## src/rtl/bcd_calc_serial.sv

```systemverilog
// bcd_calc_serial
//   Keypad-entry BCD calculator core. Two decimal operands are typed digit
//   by digit and latched with the store strobe. They are then added or
//   subtracted by a digit-serial BCD datapath that handles one digit per
//   clock, least significant digit first.
//
// Ports
//   i_clk                clock, rising edge
//   i_rst                asynchronous active-high reset
//   i_push               digit strobe (rising edge = one digit)
//   i_entrada[3:0]       digit value, sampled with the push edge
//   i_guardar            store strobe (rising edge latches current operand)
//   i_restar             0 = A+B, 1 = A-B, sampled when B is latched
//   i_finalizar          synchronous clear back to entry of A, top priority
//   o_numero             operand being typed, packed BCD, LSD in [3:0]
//   o_resultado          result magnitude, DIGITS+1 packed BCD digits
//   o_negativo           result sign (subtract only)
//   o_resultado_valido   high while o_resultado is final
//   o_ocupado            high while the serial datapath runs
//   o_error_digito       one-cycle pulse on a push edge with entrada > 9
module bcd_calc_serial #(
    parameter int DIGITS = 3
) (
    input  logic                  i_clk,
    input  logic                  i_rst,
    input  logic                  i_push,
    input  logic [3:0]            i_entrada,
    input  logic                  i_guardar,
    input  logic                  i_restar,
    input  logic                  i_finalizar,
    output logic [4*DIGITS-1:0]   o_numero,
    output logic [4*DIGITS+3:0]   o_resultado,
    output logic                  o_negativo,
    output logic                  o_resultado_valido,
    output logic                  o_ocupado,
    output logic                  o_error_digito
);

    localparam int NW = 4 * DIGITS;
    localparam int IW = (DIGITS > 1) ? $clog2(DIGITS) : 1;
    localparam int CW = $clog2(DIGITS + 1);

    typedef enum logic [1:0] {ENT_A, ENT_B, CALC, DONE} state_t;

    state_t          r_state;
    state_t          w_next;

    logic            r_armed;
    logic            r_push_d;
    logic            r_guardar_d;
    logic [NW-1:0]   r_numero;
    logic [CW-1:0]   r_cnt;
    logic [NW-1:0]   r_a;
    logic [NW-1:0]   r_b;
    logic            r_sub;
    logic            r_neg;
    logic [NW+3:0]   r_res;
    logic            r_cy;
    logic [IW-1:0]   r_idx;
    logic            r_err;

    logic            w_push_edge;
    logic            w_guardar_edge;
    logic            w_dig_ok;
    logic            w_accept;
    logic [NW-1:0]   w_num_next;
    logic            w_last;
    logic [3:0]      w_a_dig;
    logic [3:0]      w_b_dig;
    logic [4:0]      w_dig;

    // One BCD digit of A+B+c; returns {carry, digit}.
    function automatic logic [4:0] add_dig(input logic [3:0] a, input logic [3:0] b,
                                           input logic c);
        logic [4:0] s;
        s = {1'b0, a} + {1'b0, b} + {4'b0, c};
        if (s > 5'd9) return {1'b1, 4'(s + 5'd6)};
        return {1'b0, s[3:0]};
    endfunction

    // One BCD digit of x-y-bw; returns {borrow, digit}.
    function automatic logic [4:0] sub_dig(input logic [3:0] x, input logic [3:0] y,
                                           input logic bw);
        logic signed [5:0] d;
        d = $signed({2'b0, x}) - $signed({2'b0, y}) - $signed({5'b0, bw});
        if (d < 6'sd0) return {1'b1, 4'(d + 6'sd10)};
        return {1'b0, d[3:0]};
    endfunction

    // r_armed masks the first cycle after reset so a strobe already held
    // high when reset releases is not mistaken for a fresh edge.
    assign w_push_edge    = r_armed & i_push & ~r_push_d;
    assign w_guardar_edge = r_armed & i_guardar & ~r_guardar_d;
    assign w_dig_ok       = (i_entrada <= 4'd9);
    assign w_accept       = w_push_edge & w_dig_ok & (r_cnt < CW'(DIGITS));
    assign w_num_next     = w_accept ? NW'({r_numero, i_entrada}) : r_numero;

    assign w_last  = (r_idx == IW'(DIGITS - 1));
    assign w_a_dig = r_a[{r_idx, 2'b00} +: 4];
    assign w_b_dig = r_b[{r_idx, 2'b00} +: 4];
    assign w_dig   = r_sub ? sub_dig(w_a_dig, w_b_dig, r_cy)
                           : add_dig(w_a_dig, w_b_dig, r_cy);

    assign o_numero           = r_numero;
    assign o_resultado        = r_res;
    assign o_negativo         = r_neg;
    assign o_error_digito     = r_err;
    assign o_ocupado          = (r_state == CALC);
    assign o_resultado_valido = (r_state == DONE);

    always_ff @(posedge i_clk or posedge i_rst) begin
        if (i_rst) r_state <= ENT_A;
        else       r_state <= w_next;
    end

    always_comb begin
        w_next = r_state;
        if (i_finalizar) begin
            w_next = ENT_A;
        end else begin
            case (r_state)
                ENT_A:   if (w_guardar_edge) w_next = ENT_B;
                ENT_B:   if (w_guardar_edge) w_next = CALC;
                CALC:    if (w_last)         w_next = DONE;
                DONE:    if (w_push_edge)    w_next = ENT_A;
                default: w_next = ENT_A;
            endcase
        end
    end

    always_ff @(posedge i_clk or posedge i_rst) begin
        if (i_rst) begin
            r_armed     <= 1'b0;
            r_push_d    <= 1'b0;
            r_guardar_d <= 1'b0;
            r_numero    <= '0;
            r_cnt       <= '0;
            r_a         <= '0;
            r_b         <= '0;
            r_sub       <= 1'b0;
            r_neg       <= 1'b0;
            r_res       <= '0;
            r_cy        <= 1'b0;
            r_idx       <= '0;
            r_err       <= 1'b0;
        end else begin
            r_armed     <= 1'b1;
            r_push_d    <= i_push;
            r_guardar_d <= i_guardar;
            r_err       <= 1'b0;
            if (i_finalizar) begin
                r_numero <= '0;
                r_cnt    <= '0;
                r_a      <= '0;
                r_b      <= '0;
                r_sub    <= 1'b0;
                r_neg    <= 1'b0;
                r_res    <= '0;
                r_cy     <= 1'b0;
                r_idx    <= '0;
            end else begin
                case (r_state)
                    ENT_A, ENT_B: begin
                        if (w_push_edge && !w_dig_ok) r_err <= 1'b1;
                        if (w_guardar_edge) begin
                            // A digit arriving on the same edge is already in w_num_next.
                            r_numero <= '0;
                            r_cnt    <= '0;
                            if (r_state == ENT_A) begin
                                r_a <= w_num_next;
                            end else begin
                                r_sub <= i_restar;
                                r_idx <= '0;
                                r_cy  <= 1'b0;
                                r_res <= '0;
                                // Subtract always runs larger-minus-smaller; sign kept aside.
                                if (i_restar && (r_a < w_num_next)) begin
                                    r_a   <= w_num_next;
                                    r_b   <= r_a;
                                    r_neg <= 1'b1;
                                end else begin
                                    r_b   <= w_num_next;
                                    r_neg <= 1'b0;
                                end
                            end
                        end else begin
                            r_numero <= w_num_next;
                            if (w_accept) r_cnt <= r_cnt + CW'(1);
                        end
                    end
                    CALC: begin
                        r_res[{r_idx, 2'b00} +: 4] <= w_dig[3:0];
                        r_cy  <= w_dig[4];
                        r_idx <= r_idx + IW'(1);
                        if (w_last) r_res[NW +: 4] <= r_sub ? 4'd0 : {3'b0, w_dig[4]};
                    end
                    DONE: begin
                        if (w_push_edge) begin
                            r_res <= '0;
                            r_neg <= 1'b0;
                            r_sub <= 1'b0;
                            if (w_dig_ok) begin
                                r_numero <= NW'(i_entrada);
                                r_cnt    <= CW'(1);
                            end else begin
                                r_err <= 1'b1;
                            end
                        end
                    end
                    default: ;
                endcase
            end
        end
    end

endmodule

```

## config.mk

```make
export PLATFORM = ihp-sg13g2
export DESIGN_NAME = bcd_calc_serial
export DESIGN_NICKNAME = d
export VERILOG_FILES = /design/src/rtl/bcd_calc_serial.sv
export SDC_FILE = /design/constraint.sdc
export NUM_CORES = 1
export LEC_CHECK = 0
export BUFFER_PORTS_ARGS = -buffer_cell sg13g2_buf_2
export CORE_ASPECT_RATIO = 0.7
export CORE_MARGIN = 25
export CORE_UTILIZATION = 61
export DETAILED_ROUTE_END_ITERATION = 10
export HOLD_SLACK_MARGIN = 0.05
export PLACE_DENSITY = 0.84
export SKIP_CTS_REPAIR_TIMING = 1
export SKIP_LAST_GASP = 1
export SYNTH_ARGS = -nofsm -noshare
export SYNTH_HDL_FRONTEND = slang
export SYNTH_SLANG_ARGS = --single-unit
```

## constraint.sdc

```tcl
create_clock -name i_clk -period 2.85 [get_ports i_clk]
set_input_delay 0.57 -clock i_clk [delete_from_list [all_inputs] [get_ports i_clk]]
set_output_delay 0.57 -clock i_clk [all_outputs]
set_load 0.03 [all_outputs]
```

## ihp-sg13g2_excerpts/config.mk

```make
# Excerpt of ihp-sg13g2/config.mk
# The design's config.mk overrides what is set with ?=.
export DONT_USE_CELLS += \
sg13g2_lgcp_1 \
sg13g2_sighold \
sg13g2_slgcp_1 \
sg13g2_dfrbp_2
export MIN_ROUTING_LAYER    ?= Metal2
export MAX_ROUTING_LAYER    ?= Metal5
```

## ihp-sg13g2_excerpts/tech.lef

```lef
# Excerpt of ihp-sg13g2/lef/sg13g2_tech.lef
LAYER Metal2
  TYPE ROUTING ;
  DIRECTION VERTICAL ;
  PITCH 0.48 ;
  WIDTH 0.20 ;
END Metal2
LAYER Metal3
  TYPE ROUTING ;
  DIRECTION HORIZONTAL ;
  PITCH 0.42 ;
  WIDTH 0.20 ;
END Metal3
LAYER Metal4
  TYPE ROUTING ;
  DIRECTION VERTICAL ;
  PITCH 0.48 ;
  WIDTH 0.20 ;
END Metal4
LAYER Metal5
  TYPE ROUTING ;
  DIRECTION HORIZONTAL ;
  PITCH 0.42 ;
  WIDTH 0.20 ;
END Metal5
# Excerpt of ihp-sg13g2/lef/sg13g2_stdcell.lef
SITE CoreSite
  CLASS CORE ;
  SIZE 0.48 BY 3.78 ;
END CoreSite
```

## ihp-sg13g2_excerpts/setRC.tcl

```tcl
# Excerpt of ihp-sg13g2/setRC.tcl
# kohm/um and pF/um, for estimates until the routed wires are extracted.
set_layer_rc -layer Metal2 -resistance 2.53519E-03 -capacitance 1.69121E-04
set_layer_rc -layer Metal3 -resistance 1.54329E-03 -capacitance 1.82832E-04
set_layer_rc -layer Metal4 -resistance 6.31424E-04 -capacitance 1.66454E-04
set_layer_rc -layer Metal5 -resistance 6.84051E-04 -capacitance 8.57431E-05
set_wire_rc -signal -resistance 2.07259E-03 -capacitance 1.73072E-04
set_wire_rc -clock -resistance 2.48603E-03 -capacitance 1.44812E-04
```

## ihp-sg13g2_excerpts/cells.lib

```liberty
/* Parts of the Liberty data used for synthesis and timing (excerpt, values as in the source).
   Cells: for some kinds of gate, the type with the most total area after synthesis of the first
   run. It also covers part of the worst setup path after synthesis of the first run. Delay tables
   are given for some arcs of that path, cut to the rows and columns near its slews and loads. Where
   several tables fit an arc's edges, the slowest sets its delay; tables that set no delay on this
   path are left out. Other cells, attributes and tables are omitted. */
/* ihp-sg13g2/lib/sg13g2_stdcell_typ_1p20V_25C.lib */
library (sg13g2_stdcell_typ_1p20V_25C) {
  delay_model : table_lookup;
  capacitive_load_unit (1,pf);
  leakage_power_unit : "1pW";
  time_unit : "1ns";
  voltage_unit : "1V";
  nom_temperature : 25;
  nom_voltage : 1.2;
  operating_conditions (sg13g2_stdcell_typ_1p20V_25C) {
    process : 1;
    temperature : 25;
    voltage : 1.2;
  }
  lu_table_template (TIMING_DELAY_7x7ds1) {
    variable_1 : input_net_transition;
    variable_2 : total_output_net_capacitance;
  }
  cell (sg13g2_a221oi_1) {
    area : 14.5152;
    pin (Y) {
      direction : "output";
      function : "!((A1*A2)+(B1*B2)+C1)";
      timing () {
        related_pin : "A2";
        timing_sense : negative_unate;
        timing_type : combinational;
        when : "(A1 * B1 * !B2 * !C1)";
        cell_rise (TIMING_DELAY_7x7ds1) {
          index_1 ("0.0186, 0.0966");
          index_2 ("0.001, 0.0234");
          values ( \
            "0.118621, 0.318279", \
            "0.148888, 0.349803" \
          );
        }
      }
    }
    pin (A1) {
      direction : "input";
      capacitance : 0.00296655;
      rise_capacitance : 0.00294125;
      fall_capacitance : 0.00299185;
    }
    pin (A2) {
      direction : "input";
      capacitance : 0.00300247;
      rise_capacitance : 0.00305076;
      fall_capacitance : 0.00295419;
    }
    pin (B1) {
      direction : "input";
      capacitance : 0.00292453;
      rise_capacitance : 0.00291621;
      fall_capacitance : 0.00293285;
    }
    pin (B2) {
      direction : "input";
      capacitance : 0.00302059;
      rise_capacitance : 0.00308525;
      fall_capacitance : 0.00295594;
    }
    pin (C1) {
      direction : "input";
      capacitance : 0.0028559;
      rise_capacitance : 0.00293337;
      fall_capacitance : 0.00277843;
    }
  }
  cell (sg13g2_and4_1) {
    area : 14.5152;
    pin (X) {
      direction : "output";
      function : "(A*B*C*D)";
      timing () {
        related_pin : "A";
        timing_sense : positive_unate;
        timing_type : combinational;
        cell_fall (TIMING_DELAY_7x7ds1) {
          index_1 ("0.0186, 0.0966");
          index_2 ("0.001, 0.0234, 0.039");
          values ( \
            "0.0635453, 0.120534, 0.155371", \
            "0.0992837, 0.157571, 0.192563" \
          );
        }
      }
    }
    pin (A) {
      direction : "input";
      capacitance : 0.00236977;
      rise_capacitance : 0.0023564;
      fall_capacitance : 0.00238314;
    }
    pin (B) {
      direction : "input";
      capacitance : 0.00249579;
      rise_capacitance : 0.00253026;
      fall_capacitance : 0.00246131;
    }
    pin (C) {
      direction : "input";
      capacitance : 0.00249119;
      rise_capacitance : 0.00253497;
      fall_capacitance : 0.00244741;
    }
    pin (D) {
      direction : "input";
      capacitance : 0.00249915;
      rise_capacitance : 0.00255237;
      fall_capacitance : 0.00244592;
    }
  }
  cell (sg13g2_buf_4) {
    area : 14.5152;
    pin (X) {
      direction : "output";
      function : "A";
      timing () {
        related_pin : "A";
        timing_sense : positive_unate;
        timing_type : combinational;
        cell_fall (TIMING_DELAY_7x7ds1) {
          index_1 ("0.0966, 0.174, 0.3294");
          index_2 ("0.001, 0.0936");
          values ( \
            "0.0998451, 0.165055", \
            "0.124525, 0.191821", \
            "0.159644, 0.231784" \
          );
        }
      }
    }
    pin (A) {
      direction : "input";
      capacitance : 0.00370215;
      rise_capacitance : 0.0038592;
      fall_capacitance : 0.00354511;
    }
  }
  cell (sg13g2_dfrbpq_1) {
    area : 48.9888;
    cell_leakage_power : 510.516;
    pin (Q) {
      direction : "output";
      function : "IQ";
    }
    pin (CLK) {
      direction : "input";
      capacitance : 0.00276968;
      rise_capacitance : 0.00296935;
      fall_capacitance : 0.00253673;
    }
    pin (D) {
      direction : "input";
      capacitance : 0.00141962;
      rise_capacitance : 0.00140953;
      fall_capacitance : 0.00142972;
    }
    pin (RESET_B) {
      direction : "input";
      capacitance : 0.00508666;
      rise_capacitance : 0.00509659;
      fall_capacitance : 0.00507838;
    }
    ff (IQ,IQN) {
      clear : "RESET_B'";
      clocked_on : "CLK";
      next_state : "D";
    }
  }
  cell (sg13g2_mux2_1) {
    area : 18.144;
    cell_leakage_power : 246.339;
    pin (X) {
      direction : "output";
      function : "(!S*A0)+(S*A1)";
    }
    pin (A0) {
      direction : "input";
      capacitance : 0.00278055;
      rise_capacitance : 0.00282301;
      fall_capacitance : 0.00273808;
    }
    pin (A1) {
      direction : "input";
      capacitance : 0.00288461;
      rise_capacitance : 0.0029269;
      fall_capacitance : 0.00284232;
    }
    pin (S) {
      direction : "input";
      capacitance : 0.00505031;
      rise_capacitance : 0.00509659;
      fall_capacitance : 0.00500403;
    }
  }
  cell (sg13g2_mux2_2) {
    area : 19.9584;
    pin (X) {
      direction : "output";
      function : "(!S*A0)+(S*A1)";
      timing () {
        related_pin : "S";
        timing_sense : positive_unate;
        timing_type : combinational;
        when : "(!A0 * A1)";
        cell_fall (TIMING_DELAY_7x7ds1) {
          index_1 ("0.0186, 0.0966, 0.174");
          index_2 ("0.001, 0.0468");
          values ( \
            "0.129359, 0.208098", \
            "0.16078, 0.239513", \
            "0.184982, 0.264767" \
          );
        }
      }
    }
    pin (A0) {
      direction : "input";
      capacitance : 0.00277208;
      rise_capacitance : 0.00281155;
      fall_capacitance : 0.0027326;
    }
    pin (A1) {
      direction : "input";
      capacitance : 0.00287527;
      rise_capacitance : 0.00291488;
      fall_capacitance : 0.00283566;
    }
    pin (S) {
      direction : "input";
      capacitance : 0.00504218;
      rise_capacitance : 0.0050886;
      fall_capacitance : 0.00499575;
    }
  }
  cell (sg13g2_nand2_1) {
    area : 7.2576;
    cell_leakage_power : 81.2456;
    pin (Y) {
      direction : "output";
      function : "!(A*B)";
    }
    pin (A) {
      direction : "input";
      capacitance : 0.00288593;
      rise_capacitance : 0.00292764;
      fall_capacitance : 0.00284422;
    }
    pin (B) {
      direction : "input";
      capacitance : 0.00297812;
      rise_capacitance : 0.00309603;
      fall_capacitance : 0.0028602;
    }
  }
  cell (sg13g2_nand3b_1) {
    area : 12.7008;
    pin (Y) {
      direction : "output";
      function : "!(!A_N*B*C)";
      timing () {
        related_pin : "C";
        timing_sense : negative_unate;
        timing_type : combinational;
        cell_fall (TIMING_DELAY_7x7ds1) {
          index_1 ("0.0186, 0.0966, 0.174");
          index_2 ("0.001, 0.0234, 0.039");
          values ( \
            "0.0602347, 0.196311, 0.289526", \
            "0.0852217, 0.226951, 0.320666", \
            "0.10193, 0.253028, 0.347963" \
          );
        }
      }
    }
    pin (A_N) {
      direction : "input";
      capacitance : 0.00222256;
      rise_capacitance : 0.00225252;
      fall_capacitance : 0.00219259;
    }
    pin (B) {
      direction : "input";
      capacitance : 0.00297309;
      rise_capacitance : 0.00307879;
      fall_capacitance : 0.00286738;
    }
    pin (C) {
      direction : "input";
      capacitance : 0.00298984;
      rise_capacitance : 0.00311115;
      fall_capacitance : 0.00286853;
    }
  }
  cell (sg13g2_nor3_1) {
    area : 9.072;
    cell_leakage_power : 95.0841;
    pin (Y) {
      direction : "output";
      function : "!(A+B+C)";
    }
    pin (A) {
      direction : "input";
      capacitance : 0.00301098;
      rise_capacitance : 0.00297013;
      fall_capacitance : 0.00305182;
    }
    pin (B) {
      direction : "input";
      capacitance : 0.00302226;
      rise_capacitance : 0.00301265;
      fall_capacitance : 0.00303188;
    }
    pin (C) {
      direction : "input";
      capacitance : 0.00289876;
      rise_capacitance : 0.00297618;
      fall_capacitance : 0.00282134;
    }
  }
  cell (sg13g2_o21ai_1) {
    area : 9.072;
    cell_leakage_power : 126.64;
    pin (Y) {
      direction : "output";
      function : "!((A1+A2)*B1)";
      timing () {
        related_pin : "A1";
        timing_sense : negative_unate;
        timing_type : combinational;
        cell_rise (TIMING_DELAY_7x7ds1) {
          index_1 ("0.0186, 0.0966, 0.174");
          index_2 ("0.001, 0.0234");
          values ( \
            "0.0668415, 0.223627", \
            "0.0953483, 0.256032", \
            "0.113884, 0.283765" \
          );
        }
      }
    }
    pin (A1) {
      direction : "input";
      capacitance : 0.00337155;
      rise_capacitance : 0.00346418;
      fall_capacitance : 0.00327892;
    }
    pin (A2) {
      direction : "input";
      capacitance : 0.0033406;
      rise_capacitance : 0.00352754;
      fall_capacitance : 0.00315366;
    }
    pin (B1) {
      direction : "input";
      capacitance : 0.00320963;
      rise_capacitance : 0.00329962;
      fall_capacitance : 0.00311964;
    }
  }
  cell (sg13g2_or2_1) {
    area : 9.072;
    pin (X) {
      direction : "output";
      function : "(A+B)";
      timing () {
        related_pin : "B";
        timing_sense : positive_unate;
        timing_type : combinational;
        cell_fall (TIMING_DELAY_7x7ds1) {
          index_1 ("0.0186, 0.0966");
          index_2 ("0.001, 0.0234");
          values ( \
            "0.0860163, 0.150795", \
            "0.117977, 0.183621" \
          );
        }
      }
    }
    pin (A) {
      direction : "input";
      capacitance : 0.00246875;
      rise_capacitance : 0.0024593;
      fall_capacitance : 0.00247819;
    }
    pin (B) {
      direction : "input";
      capacitance : 0.00229712;
      rise_capacitance : 0.00234896;
      fall_capacitance : 0.00224527;
    }
  }
}
```

; Word-level counts from Yosys, hierarchy flattened
; Cells that the tools add are included.
[totals]
in_bits = 10
wordCells = 137
output_inout_bits = 32
ff_bits = 65
[op_classes]
magnitude_cmp = 5
n_addsub = 9
n_shift = 4
bitwise = 8
eq_ne = 13
n_reduce_logical = 18
muxes = 66
[op_table]
columns = operator, n
row1 = 12-bit two-way mux, 15
row2 = 16-bit two-way mux, 4
row3 = 16-bit case mux with 3 select lines, 1
row4 = 2-bit two-way mux, 13
row5 = 5-bit two-way mux, 5
row6 = 12-bit case mux with 2 select lines, 1
row7 = 12-bit by 5-bit variable part select with 4-bit output, 2
row8 = 1-bit two-way mux, 18
row9 = 16-bit bitwise mux, 1
row10 = 4-bit by 6-bit variable shift with 16-bit output (first input constant), 1
row11 = 4-bit by 6-bit variable part select with 16-bit output, 1
row12 = 3-bit AND reduction, 5
row13 = 12-bit less-than comparator, 1
row14 = 3-bit inequality test (second input constant), 4
row15 = 4-bit AND reduction, 3
row16 = 3-bit by 2-bit inequality test with 1-bit output (second input constant), 3
row17 = 3-bit nonzero test, 3
row18 = 1-bit case mux with 2 select lines, 4
row19 = 2-bit case mux with 2 select lines, 2
row20 = 2-bit case mux with 4 select lines, 1
row21 = 1-bit AND, 6
row22 = 2-bit equality test (second input constant), 3
row23 = 6-bit by 1-bit less-than comparator with 1-bit output (second input constant), 1
row24 = 4-bit negation with 6-bit output, 1
row25 = other kinds (20), 24

; Logic depth before layout (Yosys ltp)
; Gate-level depths: netlist of the first run.
[logic_depth]
depth_word = 12
ltp_mapped = 15
ltp_nobuf = 10

; Least setup slack after synthesis of the first run
; No wires, ideal clock.
[synth_timing]
path_type = input port to flip-flop
startpoint = in i_entrada[1]
endpoint = reg r_a[3]
stages = 14
path_slack_ns = 0.597
arrival_ns = 2.127
path_buffers = 4
setup_time_ns = 0.126
required_time_ns = 2.724
cell_sequence = o21ai_1 > buf_2 > nand3b_1 > buf_4 > mux2_2 > or2_1 > and4_1 > a221oi_1 > a21o_1 > buf_8 > nand3_1 > buf_4 > nand3_1 > a21oi_2
[synth_via]
elab_chain_cells = 9
elab_cells_between_ends = 13
classes_between = order compare: 2 / mux: 6 / bitwise: 2 / reduce/logical: 3
[synth_rtl]
columns = element, line_no
row1 = "start, declared", 27  ; input logic [3:0] i_entrada,
row2 = 4-bit less-or-equal comparator, 94  ; assign w_dig_ok = (i_entrada <= 4'd9);
row3 = 1-bit AND (2 in a row), 95  ; assign w_accept = w_push_edge & w_dig_ok & (r_cnt < CW'(DIGITS));
row4 = 12-bit two-way mux *, 96  ; assign w_num_next = w_accept ? NW'({r_numero, i_entrada}) : r_numero;
row5 = "parallel branches: the longest is 5 deep, another holds 12-bit less-than comparator", -
row6 = "end signal, assigned", 170  ; r_a <= w_num_next;
row7 = "end signal, assigned", 178  ; r_a <= w_num_next;
row8 = "end, declared", 53  ; logic [NW-1:0] r_a;
; Mark *: on every way between the ends. The select of a mux whose other input is x is not followed.
; A chain may end at the register's enable or synchronous reset.

; Worst setup path after layout of the first run
[layout_timing]
startpoint = reg r_idx[0]
endpoint = reg r_res[7], in the netlist o_resultado[7]
[layout_via]
elab_chain_cells = 11
elab_cells_between_ends = 23
classes_between = add/sub: 7 / order compare: 2 / shift: 4 / mux: 10
[layout_rtl]
columns = element, line_no
row1 = "start, declared", 59  ; logic [IW-1:0] r_idx;
row2 = "start signal, assigned", 194  ; r_idx <= r_idx + IW'(1);
row3 = "12-bit by 5-bit variable part select with 4-bit output, on equally long branches", "99, 100"
row4 = 4-bit by 4-bit subtractor with 5-bit output / 4-bit by 4-bit adder with 5-bit output (equally long branches), "85, 76"
row5 = 5-bit by 2-bit subtractor with 6-bit output / 5-bit by 1-bit adder with 5-bit output (equally long branches), "85, 76"
row6 = 6-bit by 1-bit less-than comparator with 1-bit output (tied with other cells), 86  ; if (d < 6'sd0) return {1'b1, 4'(d + 6'sd10)};
row7 = 1-bit two-way mux (tied with other cells), 86
row8 = "5-bit two-way mux, on equally long branches", "87, 78"
row9 = 5-bit two-way mux, 101  ; assign w_dig = r_sub ? sub_dig(w_a_dig, w_b_dig, r_cy)
row10 = 4-bit by 6-bit variable part select with 16-bit output, 192  ; r_res[{r_idx, 2'b00} +: 4] <= w_dig[3:0];
row11 = 16-bit bitwise mux *, 192
row12 = 16-bit case mux with 3 select lines *, 162  ; case (r_state)
row13 = 16-bit two-way mux *, 151  ; if (i_finalizar) begin
row14 = "end signal, assigned by index", 192
row15 = "end signal, assigned by index", 195  ; if (w_last) r_res[NW +: 4] <= r_sub ? 4'd0 : {3'b0, w_dig[4]};
row16 = "end, declared", 57  ; logic [NW+3:0] r_res;
; Every way passes the cells marked *; elsewhere a longest branch is shown, timed or not. The select of a mux whose other input is x is not followed.

; Use of the excerpt's cells after synthesis of the first run
[synth_cell_usage]
columns = cell, n, area_um2
row1 = dfrbpq_1, 63, 3086.3
row2 = mux2_1, 30, 544.3
row3 = o21ai_1, 47, 426.4
row4 = nor3_1, 43, 390.1
row5 = nand2_1, 50, 362.9
row6 = a221oi_1, 9, 130.6
row7 = or2_1, 9, 81.6
row8 = buf_4, 5, 72.6
row9 = nand3b_1, 5, 63.5
row10 = and4_1, 2, 29.0
row11 = mux2_2, 1, 20.0
row12 = types not in the excerpt (26), 292, 2800.2
row13 = total, 556, 8007.6

; Cell delays on the worst setup path before layout of the first run
; No wires, ideal clock.
[synth_path_start]
path_type = input port to flip-flop
port_arrival_ns = 0.5700
[synth_arcs]
columns = cell, arc, edge_in_out, input_transition_ns, load_cap_pF, arc_delay_ns
row1 = o21ai_1, A1 -> Y, fall -> rise, 0.0000, 0.0027, 0.0716
row2 = buf_2, A -> X, rise -> rise, 0.0620, 0.0187, 0.1042
row3 = nand3b_1, C -> Y, rise -> fall, 0.0508, 0.0116, 0.1360
row4 = buf_4, A -> X, fall -> fall, 0.1231, 0.0495, 0.1428
row5 = mux2_2, S -> X, fall -> fall, 0.0543, 0.0113, 0.1614
row6 = or2_1, B -> X, fall -> fall, 0.0515, 0.0024, 0.1035
row7 = and4_1, A -> X, fall -> fall, 0.0268, 0.0030, 0.0723
row8 = a221oi_1, A2 -> Y, fall -> rise, 0.0244, 0.0091, 0.1932
row9 = a21o_1, B1 -> X, rise -> rise, 0.1833, 0.0087, 0.1342
row10 = buf_8, A -> X, rise -> rise, 0.0529, 0.0177, 0.0791
row11 = nand3_1, B -> Y, rise -> fall, 0.0240, 0.0090, 0.1038
row12 = buf_4, A -> X, fall -> fall, 0.1053, 0.0568, 0.1420
row13 = nand3_1, C -> Y, fall -> rise, 0.0588, 0.0058, 0.0622
row14 = a21oi_2, A1 -> Y, rise -> fall, 0.0577, 0.0014, 0.0509
[synth_path_end]
arrival_ns = 2.1273
required_time_ns = 2.7239
path_slack_ns = 0.5966

==> results.sh, run 1 <==
export IMPL_cp_end_kind="register"
export IMPL_io_pins=42
export IMPL_fmax_mhz=403
export IMPL_clockBufferDepth=2
export IMPL_syn2layout_area_growth_pct=7.73
export IMPL_layout_drive_gt1_share=0.124
export IMPL_dr_pass1_iters=5
export IMPL_post_dp_cell_area_um2=8230
export IMPL_cp_common_cell="mux2_1"
export IMPL_p_leak_nw=282
export IMPL_numClockSinks=63
export IMPL_pwr_share_clk=0.311
export IMPL_rows=24
export IMPL_vias=4332
export IMPL_clock_skew_ns=0.00727
export IMPL_chipHeight_um=146
export IMPL_port_buffers=39
export IMPL_synth_flop_cell="dfrbpq_1"
export IMPL_ir_worst_vdd_mv=3.03
export IMPL_nWellTaps=0
export IMPL_maxCapViolations=0
export IMPL_clk_pin_slew_ns=0.03
export IMPL_dieArea_um2=27300
export IMPL_worst_pin_slew_ns=0.516
export IMPL_p_seq_frac=0.576
export IMPL_ys_seq_area_frac=0.385
export IMPL_clkLatencyLatePin_ns=0.33
export IMPL_path_max_fanout=8
export IMPL_violations="max-fanout violations"
export IMPL_core_um2=12400
export IMPL_drc_errors=0
export IMPL_synth_compound_area_frac=0.193
export IMPL_crit_chain="nor2b_2, buf_2, a22oi_1, a221oi_1, a21oi_2, o21ai_1, nand2_2, mux2_1, mux2_1, mux2_1, o21ai_1"
export IMPL_seq_area_um2=3090
export IMPL_slew_violations=0
export IMPL_cp_top_family="compound AO/OA/AOI/OAI gates"
export IMPL_num_antenna_cells=0
export IMPL_drt_iter0_drc=497
export IMPL_p_int_mw=1.75
export IMPL_wire_per_inst_um=28.0
export IMPL_drt_total_wl_mm=17.2
export IMPL_rsz0062_at_grt="false"
export IMPL_sw_frac_of_total=0.194
export IMPL_netlist_instances=556
export IMPL_grt_pass1_wl_mm=27.5
export IMPL_initial_utilization=0.648
export IMPL_cts_root_buf="buf_4"
export IMPL_yosys_area_share_simple=0.232
export IMPL_cts_tree="done"
export IMPL_grt_max_degree=17
export IMPL_finalInstanceArea_um2=8630
export IMPL_synth_warnings=1
export IMPL_n_fill_cell=595
export IMPL_cp_startpoint="r_idx[0]$_DFFE_PP0P_"
export IMPL_synth_area_mux_share=0.0705
export IMPL_cp_data_required_time_ns=3.04
export IMPL_fin_nets=625
export IMPL_synthDistinctLibCells=37
export IMPL_place_congestion=0.508
export IMPL_cpPeakStageDelay_ns=0.41
export IMPL_hold_viol=0
export IMPL_reg2reg_from="r_idx[0]$_DFFE_PP0P_"
export IMPL_die_w_um=187
export IMPL_utilization=0.698
export IMPL_ant_nets=0
export IMPL_hpwlAfterDp_mm=13.4
export IMPL_path_class="reg -> reg"
export IMPL_cts_buffers=17
export IMPL_comb_power_share=0.113
export IMPL_grt_remaining_overflow=0
export IMPL_synth_avg_cell_area_um2=14.4
export IMPL_drv_fanout=1
export IMPL_min_period_ns=2.48
export IMPL_synth_comb_area_leader="simple AND/OR/NAND/NOR gates"
export IMPL_hp_class="reg -> reg"
export IMPL_synth_xor_area_frac=0.0272
export IMPL_outcome="finished, violations left"
export IMPL_critical_path_buf_inv_count=1
export IMPL_antenna_found_initial=0
export IMPL_setup_viol=0
export IMPL_multi_input_area_um2=4190
export IMPL_grt_pass1_vias=4246
export IMPL_power_density_nw_per_um2=251
export IMPL_slew_limit_headroom=0.794
export IMPL_synthesis_area_um2=8010
export IMPL_critPathLaunchType="register"
export IMPL_cp_arrival_ns=2.68
export IMPL_setup_tns_ns=0
export IMPL_ys_ff_latch=63
export IMPL_grt_total_usage=0.0865
export IMPL_worst_path_max_delay_cell="a221oi_1"
export IMPL_vias_per_cell=7.06
export IMPL_h_tree_depth=4
export IMPL_p_sw_mw=0.420
export IMPL_hp_start="o_resultado[1]$_DFFE_PP0P_"
export IMPL_period_share=0.871
## cells in the mapped netlist (2+ instances only)
library cell | n | area share
dfrbpq_1 | 63 | 0.39
nand2_1 | 50 | 0.045
o21ai_1 | 47 | 0.053
nor3_1 | 43 | 0.049
inv_1 | 40 | 0.027
a21oi_1 | 39 | 0.044
a22oi_1 | 32 | 0.043
buf_1 | 32 | 0.029
nor2_1 | 31 | 0.028
mux2_1 | 30 | 0.068
nand3_1 | 14 | 0.016
xnor2_1 | 13 | 0.024
a21oi_2 | 11 | 0.020
nor2b_1 | 11 | 0.012
a21o_1 | 10 | 0.016
a221oi_1 | 9 | 0.016
or2_1 | 9 | 0.010
nand2b_1 | 8 | 0.0091
and2_1 | 7 | 0.0079
buf_2 | 6 | 0.0068
buf_8 | 6 | 0.018
nor4_1 | 6 | 0.0082
or4_1 | 6 | 0.011
buf_4 | 5 | 0.0091
nand3b_1 | 5 | 0.0079
and3_1 | 4 | 0.0063
nand4_1 | 4 | 0.0054
or3_1 | 3 | 0.0048
and4_1 | 2 | 0.0036
nor2_2 | 2 | 0.0027
xor2_1 | 2 | 0.0036
## layout make-up
type                            count  area share
Clock buffer                       17      0.0454
Clock inverter                      1    0.000631
Inverter                           40      0.0252
Multi-Input combinational cell    402       0.486
Sequential cell                    63       0.358
Tie cell                            3     0.00252
Timing Repair Buffer               88      0.0829
## kinds of logic after synthesis
kind of cell           after synthesis
AND/OR/NAND/NOR                    208
AO/OA/AOI/OAI                      148
buffers and inverters               89
flip-flops                          63
multiplexers                        31
XOR/XNOR                            15
other                                2
## state kept, by name (all words and copies together) (netlist names)
register,count
o_resultado,14
o_numero,12
r_a,12
r_b,12
r_cnt,2
r_idx,2
r_state,2
o_error_digito,1
o_negativo,1
r_armed,1
r_cy,1
r_guardar_d,1
r_push_d,1
r_sub,1
## worst paths after layout
path	end	slack (ns)	cells after the start
max in group asynchronous	o_numero[8]$_DFFE_PP0P_	1.70	4
min in group asynchronous	o_numero[11]$_DFFE_PP0P_	0.57	2
setup reg to reg	o_resultado[7]$_DFFE_PP0P_	0.37	11
hold reg to reg	o_resultado[1]$_DFFE_PP0P_	0.28	2
hold / removal	o_resultado[1]$_DFFE_PP0P_	0.28	2
setup / recovery	o_resultado[7]$_DFFE_PP0P_	0.37	11
## placed cells by master (no fill, tap or decap), drive strengths merged
cell / n
and4: 2
tielo: 2
inv: 41
tiehi: 1
a221oi: 9
xor2: 2
o21ai: 47
nor3: 44
nor2b: 12
or4: 6
nor4: 6
buf: 105
nand2b: 8
or2: 9
and2: 7
a21o: 10
xnor2: 13
a22oi: 32
and3: 4
nand3b: 5
a21oi: 50
nand2: 51
or3: 3
dfrbpq: 63
nand4: 4
mux2: 31
nand3: 14
nor2: 33
## power by group through the flow
stage               logic (mW)  registers [mW]  clock network [mW]
floorplan                0.191            1.25                   0
global placement         0.227            1.26                   0
detailed placement       0.235            1.26                   0
CTS                      0.238            1.25               0.681
global route             0.267            1.25               0.720
finish                   0.244            1.25               0.674
## per-stage QoR
step / setup WS (ns) / power, mW / cells / hold slack [ns]
after floorplan: 0.597 / 1.44 / 557 / 0.276
after global placement: 0.319 / 1.48 / 596 / 0.272
after detailed placement: 0.207 / 1.49 / 596 / 0.275
after CTS: 0.393 / 2.17 / 614 / 0.284
after global routing: 0.151 / 2.24 / 614 / 0.299
final: 0.366 / 2.17 / 614 / 0.284
## metal layers
layer / vias to the layer above / GRT usage / wire length [um]
Metal1: 2096 / - / -
Metal2: 2017 / 0.201 / 8030
Metal3: 210 / 0.147 / 8130
Metal4: 9 / 0.00194 / 929
Metal5: - / 0 / 76
## worst register-to-register path, delay by kind of cell (launching register included)
family	cells	stage delay, ns
DFF	1	0.28
muxes	3	0.45
and+or+nand+nor	2	0.36
AOI/OAI and AO/OA	5	1.07
buffers and inverters	1	0.18
No activity file was read; power rests on OpenSTA's default activity.
==> run 2, diff against run 1 <==
--- a/config.mk
+++ b/config.mk
@@ -5,6 +5,7 @@
 export SDC_FILE = /design/constraint.sdc
 export NUM_CORES = 1
 export LEC_CHECK = 0
+export ABC_CLOCK_PERIOD_IN_PS = 2750
 export BUFFER_PORTS_ARGS = -buffer_cell sg13g2_buf_2
 export CORE_ASPECT_RATIO = 0.7
 export CORE_MARGIN = 25
==> constraint.sdc (replaced) <==
create_clock -name i_clk -period 2.75 [get_ports i_clk]
set_input_delay 0.55 -clock i_clk [delete_from_list [all_inputs] [get_ports i_clk]]
set_output_delay 0.55 -clock i_clk [all_outputs]
set_load 0.03 [all_outputs]
==> run 2 against run 1 <==
  * The run still ends with max-fanout violations unresolved
  * Die area did not move
  * Critical path depth up 3
  * Count of clock-buffer cells in the layout did not move
  * Non-clock buffer count unchanged
  * First-iteration DRC count decreased by 28%
==> results.sh, run 2 (synthesis results as in run 1) <==
export IMPL_grt_max_degree=17
export IMPL_top_usage_layer="Metal2"
export IMPL_rsz0062_at_grt="false"
export IMPL_critPathLaunchType="primary input"
export IMPL_maxCapViolations=0
export IMPL_setup_viol=0
export IMPL_path_class="in -> reg"
export IMPL_cts_tree="done"
export IMPL_mostFrequentLayoutCell="dfrbpq_1"
export IMPL_place_congestion=0.512
export IMPL_clockBufferDepth=2
export IMPL_final_cell_mix="63 x dfrbpq_1, 50 x nand2_1, 47 x o21ai_1"
export IMPL_clock_skew_ns=0.00446
export IMPL_clk_pin_slew_ns=0.03
export IMPL_dr_pass1_iters=5
export IMPL_vias_per_cell=7.07
export IMPL_rows=24
export IMPL_min_period_ns=2.50
export IMPL_multi_input_area_um2=4190
export IMPL_n_fill_cell=585
export IMPL_syn2layout_area_growth_pct=7.73
export IMPL_drv_fanout=1
export IMPL_vias=4339
export IMPL_wire_per_inst_um=28.0
export IMPL_path_max_fanout=7
export IMPL_h_tree_depth=4
export IMPL_largest_reg_flops=14
export IMPL_use_metal3=0.150
export IMPL_port_buffers=39
export IMPL_utilization=0.698
export IMPL_clkLatencyLatePin_ns=0.33
export IMPL_grt_pass1_vias=4296
export IMPL_period_share=0.909
export IMPL_cp_data_required_time_ns=2.96
export IMPL_layout_drive_gt1_share=0.124
export IMPL_grt_pass1_wl_mm=27.8
export IMPL_cts_root_buf="buf_4"
export IMPL_drt_total_wl_mm=17.2
export IMPL_metal2_usage=0.203
export IMPL_dp_cells=596
export IMPL_cp_end_kind="register"
export IMPL_grtUsagemetal4=0.00145
export IMPL_power_density_nw_per_um2=260
export IMPL_nWellTaps=0
export IMPL_slew_violations=0
export IMPL_drc_errors=0
export IMPL_p_leak_nw=285
export IMPL_grt_remaining_overflow=0
export IMPL_hold_viol=0
export IMPL_chipHeight_um=146
export IMPL_cp_arrival_ns=2.70
export IMPL_io_pins=42
export IMPL_worst_pin_slew_ns=0.369
export IMPL_grt_total_usage=0.0874
export IMPL_slew_limit_headroom=0.853
export IMPL_instances_no_fill=614
export IMPL_setup_tns_ns=0
export IMPL_fin_nets=625
export IMPL_core_um2=12400
export IMPL_initial_utilization=0.648
export IMPL_ir_worst_vdd_mv=3.23
export IMPL_dieArea_um2=27300
export IMPL_outcome="finished, violations left"
export IMPL_antenna_found_initial=0
export IMPL_seq_area_um2=3090
export IMPL_drt_iter0_drc=360
export IMPL_hpwlAfterDp_mm=13.5
export IMPL_num_antenna_cells=0
export IMPL_fmax_mhz=400
export IMPL_numClockSinks=63
export IMPL_hp_class="reg -> reg"
export IMPL_ant_nets=0
export IMPL_violations="max-fanout violations"
export IMPL_die_w_um=187
export IMPL_cts_buffers=17
==> run 2: worst max-delay path: stages <==
cell,delay (ns)
buf_2,0.09
o21ai_1,0.13
nand3b_1,0.18
buf_1,0.19
buf_2,0.15
a22oi_1,0.15
a22oi_1,0.09
o21ai_1,0.18
or2_1,0.14
a21o_1,0.18
nand3_1,0.30
buf_2,0.22
a21oi_1,0.10
nor3_1,0.06
==> run 2: final timing paths <==
kind	start	depth (start not counted)	endpoint	slack (ns)
worst max-delay path	i_entrada[1]	14	r_a[10]$_DFFE_PP0P_	0.25
worst min-delay path	o_resultado[2]$_DFFE_PP0P_	2	o_resultado[2]$_DFFE_PP0P_	0.28
worst max register to register	r_idx[0]$_DFFE_PP0P_	11	o_resultado[15]$_DFFE_PP0P_	0.34
worst min register to register	o_resultado[2]$_DFFE_PP0P_	2	o_resultado[2]$_DFFE_PP0P_	0.28
max in group asynchronous	i_rst	4	o_numero[4]$_DFFE_PP0P_	1.66
min in group asynchronous	i_rst	3	r_a[2]$_DFFE_PP0P_	0.72
==> run 2: metal layers <==
| layer | vias up | part of all wire | wire (um) |
|---|---|---|---|
| Metal1 | 2100 | - | - |
| Metal2 | 2008 | 0.47 | 8120 |
| Metal3 | 218 | 0.47 | 8070 |
| Metal4 | 13 | 0.054 | 923 |
| Metal5 | - | 0.0053 | 92 |
==> run 2: power breakdown <==
group | internal (mW) | switching, mW
Sequential | 1.27 | 0.0205
Clock | 0.438 | 0.259
Combinational | 0.0966 | 0.155
==> run 2: stage by stage <==
step	cell area [um2]	hold WS [ns]	worst slack (ns)	power [mW]
2_1_floorplan	8020	0.276	0.517	1.50
3_3_place_gp	8230	0.273	0.167	1.54
3_5_place_dp	8230	0.275	-0.00478	1.55
4_1_cts	8630	0.284	0.346	2.24
5_1_grt	8630	0.285	0.145	2.32
6_report	8630	0.282	0.251	2.24
==> run 2: final cells by class <==
class / instances / area share
clock inverter: 1 / 0.000631
clock buffer: 17 / 0.0454
sequential: 63 / 0.358
tie: 3 / 0.00252
timing repair buffer: 88 / 0.0829
inverter: 40 / 0.0252
multi-input combinational: 402 / 0.486
==> run 3, diff against run 2 <==
--- a/config.mk
+++ b/config.mk
@@ -9,10 +9,10 @@
 export BUFFER_PORTS_ARGS = -buffer_cell sg13g2_buf_2
 export CORE_ASPECT_RATIO = 0.7
 export CORE_MARGIN = 25
-export CORE_UTILIZATION = 61
+export CORE_UTILIZATION = 30
 export DETAILED_ROUTE_END_ITERATION = 10
 export HOLD_SLACK_MARGIN = 0.05
-export PLACE_DENSITY = 0.84
+export PLACE_DENSITY = 0.47
 export SKIP_CTS_REPAIR_TIMING = 1
 export SKIP_LAST_GASP = 1
 export SYNTH_ARGS = -nofsm -noshare
==> run 3 against run 2 <==
  * The run still ends with max-fanout violations unresolved
  * Critical endpoint is now o_resultado[2]$_DFFE_PP0P_
  * Hold slack improved by 0.0034 ns
  * First-iteration DRC count fell by 41%
  * Die area rose by 68%
==> results.sh, run 3 (synthesis results as in run 1) <==
export IMPL_wl_metal2_mm=8.40
export IMPL_syn2layout_area_growth_pct=12.8
export IMPL_h_tree_depth=4
export IMPL_dr_wl_metal4_um=141
export IMPL_rsz0062_at_grt="false"
export IMPL_grt_pass1_wl_mm=29.3
export IMPL_rows=35
export IMPL_cp_end_kind="register"
export IMPL_io_pins=42
export IMPL_pre_cts_ws_ns=0.110
export IMPL_dr_pass1_iters=4
export IMPL_reg2reg_from="r_idx[1]$_DFFE_PP0P_"
export IMPL_port_buffers=39
export IMPL_drc_errors=0
export IMPL_hp_class="reg -> reg"
export IMPL_chipHeight_um=187
export IMPL_cp_top_family="simple AND/OR/NAND/NOR gates"
export IMPL_wire_per_inst_um=30.1
export IMPL_worst_path_max_delay_cell="a22oi_1"
export IMPL_core_um2=25700
export IMPL_grt_total_usage=0.0554
export IMPL_num_antenna_cells=0
export IMPL_fin_nets=630
export IMPL_grt_remaining_overflow=0
export IMPL_cp_arrival_ns=2.56
export IMPL_clock_skew_ns=0.00746
export IMPL_min_period_ns=2.41
export IMPL_drt_total_wl_mm=18.6
export IMPL_setup_tns_ns=0
export IMPL_outcome="finished, violations left"
export IMPL_cp_common_cell="or4_1"
export IMPL_largest_reg_flops=14
export IMPL_clockBufferDepth=2
export IMPL_maxCapViolations=0
export IMPL_grt_max_degree=17
export IMPL_worst_pin_slew_ns=0.506
export IMPL_wl_metal3_mm=10.0
export IMPL_r2r_cells=11
export IMPL_setup_viol=0
export IMPL_setup_ws_ns=0.342
export IMPL_r2r_setup_slack_ns=0.34
export IMPL_crit_chain="buf_1, nor2b_2, a22oi_1, nor2_1, nor4_1, or4_1, or4_1, nand4_1, xnor2_1, mux2_1, o21ai_1"
export IMPL_cpPeakStageDelay_ns=0.33
export IMPL_power_density_nw_per_um2=306
export IMPL_nWellTaps=0
export IMPL_drv_fanout=1
export IMPL_ir_worst_vdd_mv=6.20
export IMPL_clk_pin_slew_ns=0.03
export IMPL_place_congestion=0.466
export IMPL_clkLatencyLatePin_ns=0.29
export IMPL_critPathLaunchType="register"
export IMPL_crit_end="o_resultado[2]$_DFFE_PP0P_"
export IMPL_initial_utilization=0.311
export IMPL_violations="max-fanout violations"
export IMPL_layout_drive_gt1_share=0.126
export IMPL_fmax_mhz=415
export IMPL_cts_root_buf="buf_8"
export IMPL_vias_per_cell=6.63
export IMPL_slew_limit_headroom=0.798
export IMPL_cts_buffers=17
export IMPL_slew_violations=0
export IMPL_cts_tree="done"
export IMPL_timing_rr_end="o_resultado[2]$_DFFE_PP0P_"
export IMPL_p_leak_nw=1090
export IMPL_cp_depth=11
export IMPL_period_share=0.876
export IMPL_critical_path_buf_inv_count=1
export IMPL_final_cell_mix="63 x dfrbpq_1, 50 x nand2_1, 49 x buf_1"
export IMPL_antenna_found_initial=0
export IMPL_drt_iter0_drc=213
export IMPL_grt_pass1_vias=4371
export IMPL_n_fill_cell=1693
export IMPL_path_class="reg -> reg"
export IMPL_hold_viol=0
export IMPL_cp_data_required_time_ns=2.90
export IMPL_cp_startpoint="r_idx[1]$_DFFE_PP0P_"
export IMPL_vias=4101
export IMPL_ant_nets=0
export IMPL_mostFrequentLayoutCell="dfrbpq_1"
export IMPL_die_w_um=245
export IMPL_dieArea_um2=45800
export IMPL_path_max_fanout=8
export IMPL_hpwlAfterDp_mm=15.0
export IMPL_numClockSinks=63
run 3: area by class of cell:
| type | count | area [um2] | share of cell area |
|---|---|---|---|
| clock buffers | 17 | 749 | 0.0830 |
| clock inverters | 1 | 5.44 | 0.000603 |
| inverters | 40 | 218 | 0.0241 |
| multi-input cells | 402 | 4190 | 0.464 |
| flip-flops and latches | 63 | 3090 | 0.342 |
| tie cells | 3 | 21.8 | 0.00241 |
| repair buffers | 93 | 760 | 0.0842 |
run 3: worst min-delay path by stage:
stage | startpoint | end | slack, ns | depth (start not counted)
floorplan | r_b[1]$_DFFE_PP0P_ | r_b[1]$_DFFE_PP0P_ | 0.28 | 2
global placement | o_resultado[9]$_DFFE_PP0P_ | o_resultado[9]$_DFFE_PP0P_ | 0.28 | 2
detailed placement | o_resultado[15]$_DFFE_PP0P_ | o_resultado[15]$_DFFE_PP0P_ | 0.28 | 2
finish | o_resultado[5]$_DFFE_PP0P_ | o_resultado[5]$_DFFE_PP0P_ | 0.29 | 2
global route | o_resultado[6]$_DFFE_PP0P_ | o_resultado[6]$_DFFE_PP0P_ | 0.30 | 2
CTS | o_resultado[5]$_DFFE_PP0P_ | o_resultado[5]$_DFFE_PP0P_ | 0.29 | 2
run 3: routing by layer:
metal | GRT usage | vias to the layer above | part of all wire
Metal1 | - | 2114 | -
Metal3 | 0.109 | 45 | 0.54
Metal5 | 0 | - | 0.0036
Metal2 | 0.112 | 1936 | 0.45
Metal4 | 0 | 6 | 0.0076
run 3: report_power, final:
part	total [mW]	internal, mW	switching (mW)
Combinational	0.253	0.0990	0.154
Clock	1.22	0.870	0.346
Sequential	1.29	1.27	0.0199
run 3: metrics by stage:
stage / hold slack [ns] / power [mW] / instances / util / cell area (um2)
finish: 0.286 / 2.76 / 619 / 0.351 / 9030
global route: 0.303 / 2.85 / 619 / 0.351 / 9030
CTS: 0.287 / 2.78 / 619 / 0.351 / 9030
detailed placement: 0.278 / 1.56 / 601 / 0.322 / 8280
global placement: 0.280 / 1.56 / 601 / 0.322 / 8280
floorplan: 0.276 / 1.50 / 557 / - / 8020
run 3: worst reg2reg max path, stage delays in order (launching register included):
cell      delay (ns)
dfrbpq_1        0.24
buf_1           0.23
nor2b_2         0.13
a22oi_1         0.33
nor2_1          0.18
nor4_1          0.23
or4_1           0.22
or4_1           0.12
nand4_1         0.16
xnor2_1         0.13
mux2_1          0.19
o21ai_1         0.12
